<file path="src/rtl/cg_memory_master.sv">
// Single-outstanding memory master: bridges a valid/ready request/response
// port onto a split write / read-address / read-data memory interface,
// with a per-phase wait timeout that aborts the transaction with an error.
module cg_memory_master #(
   parameter int unsigned DATA_WIDTH = 32,
   parameter int unsigned ADDR_WIDTH = 32,
   parameter int unsigned TIMEOUT    = 255
) (
   input  logic                  i_clk,
   input  logic                  i_rst,
   input  logic                  i_req_valid,
   output logic                  o_req_ready,
   input  logic                  i_req_we,
   input  logic [ADDR_WIDTH-1:0] i_req_addr,
   input  logic [DATA_WIDTH-1:0] i_req_wdata,
   output logic                  o_rsp_valid,
   input  logic                  i_rsp_ready,
   output logic                  o_rsp_we,
   output logic                  o_rsp_err,
   output logic [DATA_WIDTH-1:0] o_rsp_rdata,
   output logic                  o_wen,
   output logic                  o_wdata_valid,
   output logic [ADDR_WIDTH-1:0] o_waddr,
   output logic [DATA_WIDTH-1:0] o_wdata,
   input  logic                  i_wready,
   output logic                  o_raddr_valid,
   output logic [ADDR_WIDTH-1:0] o_raddr,
   input  logic                  i_raddr_ready,
   output logic                  o_rdata_ready,
   input  logic                  i_rdata_valid,
   input  logic [DATA_WIDTH-1:0] i_rdata
);

   localparam int unsigned CNT_W = 16;
   localparam logic [CNT_W-1:0] CNT_LAST = CNT_W'(TIMEOUT - 1);

   typedef enum logic [2:0] {S_IDLE, S_WR, S_RA, S_RD, S_RSP} state_t;

   state_t                state_q, state_nxt;
   logic [CNT_W-1:0]      cnt_q, cnt_nxt;
   logic [ADDR_WIDTH-1:0] addr_q, addr_nxt;
   logic [DATA_WIDTH-1:0] wdata_q, wdata_nxt;
   logic                  rsp_we_nxt, rsp_err_nxt;
   logic [DATA_WIDTH-1:0] rsp_rdata_nxt;
   logic                  expired;
   logic                  wr_nxt, ra_nxt;

   // State, wait counter and latched request
   always_ff @(posedge i_clk or posedge i_rst) begin
      if (i_rst) begin
         state_q <= S_IDLE;
         cnt_q   <= '0;
         addr_q  <= '0;
         wdata_q <= '0;
      end else begin
         state_q <= state_nxt;
         cnt_q   <= cnt_nxt;
         addr_q  <= addr_nxt;
         wdata_q <= wdata_nxt;
      end
   end

   // Next state, wait counting and response payload; handshake beats timeout
   always_comb begin
      state_nxt     = state_q;
      cnt_nxt       = cnt_q;
      addr_nxt      = addr_q;
      wdata_nxt     = wdata_q;
      rsp_we_nxt    = o_rsp_we;
      rsp_err_nxt   = o_rsp_err;
      rsp_rdata_nxt = o_rsp_rdata;
      expired       = (cnt_q == CNT_LAST);
      case (state_q)
         S_IDLE: begin
            if (i_req_valid && o_req_ready) begin
               addr_nxt  = i_req_addr;
               wdata_nxt = i_req_we ? i_req_wdata : '0;
               cnt_nxt   = '0;
               state_nxt = i_req_we ? S_WR : S_RA;
            end
         end
         S_WR: begin
            if (i_wready || expired) begin
               state_nxt     = S_RSP;
               rsp_we_nxt    = 1'b1;
               rsp_err_nxt   = !i_wready;
               rsp_rdata_nxt = '0;
            end else begin
               cnt_nxt = cnt_q + CNT_W'(1);
            end
         end
         S_RA: begin
            if (i_raddr_ready) begin
               state_nxt = S_RD;
               cnt_nxt   = '0;
            end else if (expired) begin
               state_nxt     = S_RSP;
               rsp_we_nxt    = 1'b0;
               rsp_err_nxt   = 1'b1;
               rsp_rdata_nxt = '0;
            end else begin
               cnt_nxt = cnt_q + CNT_W'(1);
            end
         end
         S_RD: begin
            if (i_rdata_valid || expired) begin
               state_nxt     = S_RSP;
               rsp_we_nxt    = 1'b0;
               rsp_err_nxt   = !i_rdata_valid;
               rsp_rdata_nxt = i_rdata_valid ? i_rdata : '0;
            end else begin
               cnt_nxt = cnt_q + CNT_W'(1);
            end
         end
         S_RSP: begin
            if (i_rsp_ready) begin
               state_nxt     = S_IDLE;
               cnt_nxt       = '0;
               rsp_we_nxt    = 1'b0;
               rsp_err_nxt   = 1'b0;
               rsp_rdata_nxt = '0;
            end
         end
         default: state_nxt = S_IDLE;
      endcase
      wr_nxt = (state_nxt == S_WR);
      ra_nxt = (state_nxt == S_RA);
   end

   // Registered outputs decoded from next state; idle phases drive zero
   always_ff @(posedge i_clk or posedge i_rst) begin
      if (i_rst) begin
         o_req_ready   <= 1'b0;
         o_rsp_valid   <= 1'b0;
         o_rsp_we      <= 1'b0;
         o_rsp_err     <= 1'b0;
         o_rsp_rdata   <= '0;
         o_wen         <= 1'b0;
         o_wdata_valid <= 1'b0;
         o_waddr       <= '0;
         o_wdata       <= '0;
         o_raddr_valid <= 1'b0;
         o_raddr       <= '0;
         o_rdata_ready <= 1'b0;
      end else begin
         o_req_ready   <= (state_nxt == S_IDLE);
         o_rsp_valid   <= (state_nxt == S_RSP);
         o_rsp_we      <= rsp_we_nxt;
         o_rsp_err     <= rsp_err_nxt;
         o_rsp_rdata   <= rsp_rdata_nxt;
         o_wen         <= wr_nxt;
         o_wdata_valid <= wr_nxt;
         o_waddr       <= wr_nxt ? addr_nxt : '0;
         o_wdata       <= wr_nxt ? wdata_nxt : '0;
         o_raddr_valid <= ra_nxt;
         o_raddr       <= ra_nxt ? addr_nxt : '0;
         o_rdata_ready <= (state_nxt == S_RD);
      end
   end

endmodule

</file>
<file path="config.mk">
export PLATFORM = asap7
export DESIGN_NAME = cg_memory_master
export DESIGN_NICKNAME = d
export VERILOG_FILES = /design/src/rtl/cg_memory_master.sv
export SDC_FILE = /design/constraint.sdc
export NUM_CORES = 1
export LEC_CHECK = 0
export BUFFER_PORTS_ARGS = -buffer_cell BUFx4_ASAP7_75t_R
export CAP_MARGIN = 25
export CORE_ASPECT_RATIO = 0.7
export CORE_UTILIZATION = 45
export CORNER = TC
export CTS_BUF_LIST = BUFx8_ASAP7_75t_R
export CTS_CLUSTER_DIAMETER = 5
export DETAILED_ROUTE_END_ITERATION = 7
export GPL_ROUTABILITY_DRIVEN = 0
export PLACE_DENSITY = 0.69
export REMOVE_ABC_BUFFERS = 1
export SYNTH_ARGS = -nofsm -noshare
export SYNTH_HDL_FRONTEND = slang
export SYNTH_SLANG_ARGS = --single-unit
export TNS_END_PERCENT = 10
</file>
<file path="constraint.sdc">
# times in ps, capacitances in fF
create_clock -name i_clk -period 1343 [get_ports i_clk]
set_clock_uncertainty 10 [all_clocks]
set_input_delay 134.3 -clock i_clk [delete_from_list [all_inputs] [get_ports i_clk]]
set_output_delay 134.3 -clock i_clk [all_outputs]
set_load 1 [all_outputs]
</file>
# Yosys cells after proc, flatten, opt, wreduce, memory -nomap -nowiden
# Cells that the tools add are included.
word_totals:
  out_inout_bits: 136
  inputBits: 104
  register_bits: 218
  elab_cells: 86
classes:
  reduce_logical: 11
  n_mux: 41
  n_eq_ne: 18
  addsub: 1
ops:
  columns: ["operator", "count"]
  rows:
  - ["32-bit 2-to-1 mux", 14]
  - ["32-bit one-hot mux with 4 select lines", 1]
  - ["16-bit 2-to-1 mux", 6]
  - ["16-bit one-hot mux with 5 select lines", 1]
  - ["3-bit 2-to-1 mux", 6]
  - ["16-bit by 1-bit adder with 16-bit output, second input constant", 1]
  - ["16-bit by 8-bit equality test with 1-bit output, second input constant", 1]
  - ["2-bit inequality test, second input constant", 8]
  - ["3-bit one-hot mux with 5 select lines", 1]
  - ["3-bit by 2-bit equality test with 1-bit output, second input constant", 4]
  - ["6-bit AND reduction", 2]
  - ["1-bit 2-to-1 mux", 9]
  - ["1-bit one-hot mux with 4 select lines", 2]
  - ["3-bit by 1-bit equality test with 1-bit output, second input constant", 2]
  - ["3-bit equality test, second input constant", 2]
  - ["3-bit zero test", 2]
  - ["5-bit nonzero test", 1]
  - ["4-bit nonzero test", 1]
  - ["3-bit inequality test, second input constant", 1]
  - ["1-bit zero test", 2]
  - ["1-bit logical OR", 2]
  - ["2-bit 2-to-1 mux", 1]
  - ["1-bit logical AND", 1]

# Longest topological paths before layout
logic_depth:
  word_depth: 6
  mapped_depth: 11
  mapped_depth_nobuf: 6

# Worst setup path before layout
# OpenSTA, ideal clock, no wires.
synth_path:
  kind: "input port to flip-flop"
  start: "input i_req_valid"
  end: "register cnt_q[13]"
  required_ps: 1311.5
  path_buffers: 2
  setup_ps: 21.5
  arrival_ps: 352.2
  path_stages: 8
  slack_ps: 959.3
  path_cell_list: "INVx1 -> OR4x1 -> BUFx2 -> AND2x2 -> AO21x1 -> NOR2x1 -> BUFx2 -> AO32x1"
synth_between:
  elab_chain_cells: 3
synth_rtl:
  columns: ["element", "line", "source"]
  rows:
  - ["start, declared", "11", "input logic i_req_valid,"]
  - ["1-bit logical AND", "75", "if (i_req_valid && o_req_ready) begin"]
  - ["2-bit inequality test (no source line)", null, null]
  - ["6-bit AND reduction (no source line)", null, null]
  - ["end signal, assigned", "57", "cnt_q <= cnt_nxt;"]
  - ["end, declared", "40", "logic [CNT_W-1:0] cnt_q, cnt_nxt;"]
# Every way passes these cells.
# A chain may end at the register's enable or synchronous reset.

# Worst setup path after layout
layout_path:
  start: "register state_q[1]"
  end: "register o_waddr[1]"
layout_between:
  elab_chain_cells: 5
  word_cells_on_any_way: 15
  classes_between: "eq/ne: 5; mux: 9; reduce/logical: 1"
layout_rtl:
  columns: ["element", "line", "source"]
  rows:
  - ["start, declared", "39", "state_t state_q, state_nxt;"]
  - ["start signal, assigned", "56", "state_q <= state_nxt;"]
  - ["3-bit 2-to-1 mux", "96", "end else if (expired) begin"]
  - ["3-bit 2-to-1 mux", "93", "if (i_raddr_ready) begin"]
  - ["3-bit one-hot mux with 5 select lines", "73", "case (state_q)"]
  - ["3-bit by 1-bit equality test with 1-bit output", "126", "wr_nxt = (state_nxt == S_WR);"]
  - ["32-bit 2-to-1 mux *", "153", "o_waddr <= wr_nxt ? addr_nxt : '0;"]
  - ["end signal, assigned", "153", null]
  - ["end, declared", "23", "output logic [ADDR_WIDTH-1:0] o_waddr,"]
# Every way passes the cells marked *; elsewhere a longest branch is shown, timed or not.

==> qor.csv <==
stage,metric,value,unit
outcome,run_status,completed,
cells_and_area,mostFrequentLayoutCell,BUFx4,
floorplanning,die-area,373,um2
synthesis,syn_inst,836,
grt,grt-busiest-layer,M2,
clock_network,clkSinkCount,217,
sta,final.setup.tns,0,ps
floorplanning,die_h,16.5,um
job,drv_cap,0,
synthesis,yosysSeqAreaShare,0.613,
critical_path,crit_type,reg -> reg,
sta,min_period,568,ps
cells_and_area,areaGrowthSynthToFinish,29.6,%
grt,use_m3,0.153,
detailed_routing,postRouteAntennaNets,0,
sta,setup_violations,0,
floorplanning,io_pins,240,
sta,tightestPinTransition,246,ps
clock_network,cts.repair.resized,0,
sta,hold_viol,0,
synthesis,ys_ff_latch,217,
sta,hold_ws,53.0,ps
critical_path,cp.arrival,622,ps
critical_path,required,1397,ps
synthesis,syn_avg_cell_area,0.161,um2
cells_and_area,fillers,1562,
synthesis,synth_cell_types,36,
sta,relSlewSlack,0.230,
detailed_routing,vias,9118,
sta,fin_crit_sh,0.423,
critical_path,end_kind,flip-flop,
detailed_routing,wl_per_cell,1.98,um
cells_and_area,drive_gt1_frac,0.313,
floorplanning,rows,53,
pwr,peakVddDrop,1.52,mV
floorplanning,coreArea,294,um2
synthesis,yosys_warnings,1,
grt,grt_use_m4,0.0448,
synthesis,syn-cell-area,134,um2
clock_network,cts_buffers,27,
cells_and_area,diodes,0,
grt,overflow,0,
cells_and_area,multi_input_area,38.5,um2
clock_network,clockRootBuffer,BUFx8,
pwr,p_leak,133,nW
pwr,powerDensity,4180,mW/mm2
clock_network,insertion_delay,84,ps
grt,gr-usage-m2,0.222,
clock_network,cts_tree,built,
clock_network,clk_pin_slew,16,ps
detailed_routing,drt-pass1-iter-count,4,
grt,grt_pass1_wl,4.28,mm
clock_network,htree_levels,1,
floorplanning,die_w,22.6,um
detailed_routing,viasPerCell,6.51,
critical_path,cp-start-kind,flip-flop,
cells_and_area,instances_no_fill,1401,
grt,grt_pass1_vias,8048,
sta,fmax,1760,MHz
clock_network,postCtsSetupBuffers,0,
hold_path,hp-class,reg -> reg,
detailed_routing,drt_iter0_markers,311,
clock_network,cts_max_path_buffers,3,
grt,grt_max_degree,142,
place,port_buffers,239,
place,hpwl,1.94,mm
cells_and_area,nNetsFinal,1379,
clock_network,postCtsHoldBufs,0,
cells_and_area,final_cell_mix,"239 x BUFx4, 217 x DFFASRHQNx1, 217 x TIEHIx1",
place,place_inst,1351,
detailed_routing,drc,0,
sta,rsz0062_at_grt,false,
detailed_routing,drt_wl_total,2.78,mm
sta,slew_viol_final,0,
grt,grt_util_all_layers,0.0893,
cells_and_area,regArea,82.3,um2
cells_and_area,post-route-util,0.591,
floorplanning,start_util,0.456,
critical_path,cp_max_fo,44,
through the flow:
step	worst slack [ps]	instance area (um2)	power, W
after global routing	748	174	0.000755
after detailed placement	766	167	0.000571
final	775	174	0.000728
after global placement	772	167	0.000568
after CTS	774	174	0.000730
after floorplan	601	139	0.000477
worst paths after layout:
kind	startpoint	to	slack, ps	depth (start not counted)
worst max-delay path	state_q[1]	o_waddr[1]	775	7
worst min-delay path	cnt_q[7]	cnt_q[7]	53	1
worst max register to register	state_q[1]	o_waddr[1]	775	7
worst min register to register	cnt_q[7]	cnt_q[7]	53	1
max in group asynchronous	i_rst	o_wdata[5]	1075	3
min in group asynchronous	i_rst	o_raddr_valid	63	2
layout make-up:
type / count / area share
Clock buffer: 33 / 0.0332
Timing Repair Buffer: 244 / 0.145
Tie cell: 217 / 0.0545
Tap cell: 106 / 0.0178
Sequential cell: 217 / 0.473
Inverter: 193 / 0.0489
Clock inverter: 16 / 0.00654
Multi-Input combinational cell: 375 / 0.221
layer usage:
layer	routed length (um)	up-vias
M7	0	-
M4	431	159
M5	152	0
M3	1180	738
M1	-	3283
M6	0	0
M2	1020	4938
report_power, final:
part	switching [W]	internal (W)	total, W
combinational	0.000153	0.000153	0.000306
sequential	0.0000236	0.000239	0.000262
clock	0.0000723	0.0000871	0.000159
total	0.000249	0.000479	0.000728
Yosys cell counts:
cell / number / share of area
OAI21x1: 3 / 0.0026
OA33x2: 1 / 0.0011
XNOR2x2: 1 / 0.0012
TIEHIx1: 1 / 0.00033
BUFx12f: 6 / 0.012
INVx1: 192 / 0.063
OA31x2: 1 / 0.0016
AND2x2: 51 / 0.033
AND2x4: 50 / 0.054
AOI221x1: 1 / 0.0015
NOR2x2: 2 / 0.0022
BUFx3: 6 / 0.0039
OR2x2: 1 / 0.00065
OR4x1: 7 / 0.0053
BUFx4f: 1 / 0.00087
AO32x1: 41 / 0.036
NOR3x1: 2 / 0.0024
OR5x1: 4 / 0.0035
AOI22x1: 1 / 0.0011
AOI21x1: 1 / 0.00087
BUFx2: 36 / 0.020
AND5x1: 4 / 0.0035
INVx2: 1 / 0.00043
AND4x1: 1 / 0.00076
OA21x2: 6 / 0.0046
OA211x2: 2 / 0.0017
NAND2x1: 7 / 0.0046
NOR2x1: 46 / 0.030
DFFASRHQNx1: 217 / 0.61
AO222x2: 1 / 0.0013
AO221x1: 1 / 0.0011
AO21x1: 77 / 0.050
AO22x1: 3 / 0.0029
OR3x1: 21 / 0.014
BUFx6f: 1 / 0.0011
AND3x1: 39 / 0.025
worst max-delay path, cell delays in order (launching register included):
cell and delay [ps]:
DFFASRHQNx1 83, INVx1 20, AND3x1 89, OA211x2 89, OR3x1 43, NOR2x2 53
BUFx3 88, AND2x2 44
sequential cells by signal, indices dropped and copies added (netlist names):
signal,cells
cnt_q,16
o_req_ready,1
o_wdata_valid,1
addr_q,32
o_wdata,32
o_rdata_ready,1
o_rsp_valid,1
wdata_q,32
state_q,2
o_rsp_err,1
o_waddr,32
o_raddr,32
o_raddr_valid,1
o_rsp_we,1
o_rsp_rdata,32
kinds of logic after synthesis:
| logic type | share of synthesized area |
|---|---|
| flops | 0.613 |
| buf+inv | 0.100 |
| xor+xnor | 0.00119 |
| simple gates | 0.179 |
| other cells | 0.000326 |
| compound gates | 0.106 |
(Power assumes the default switching activity.)
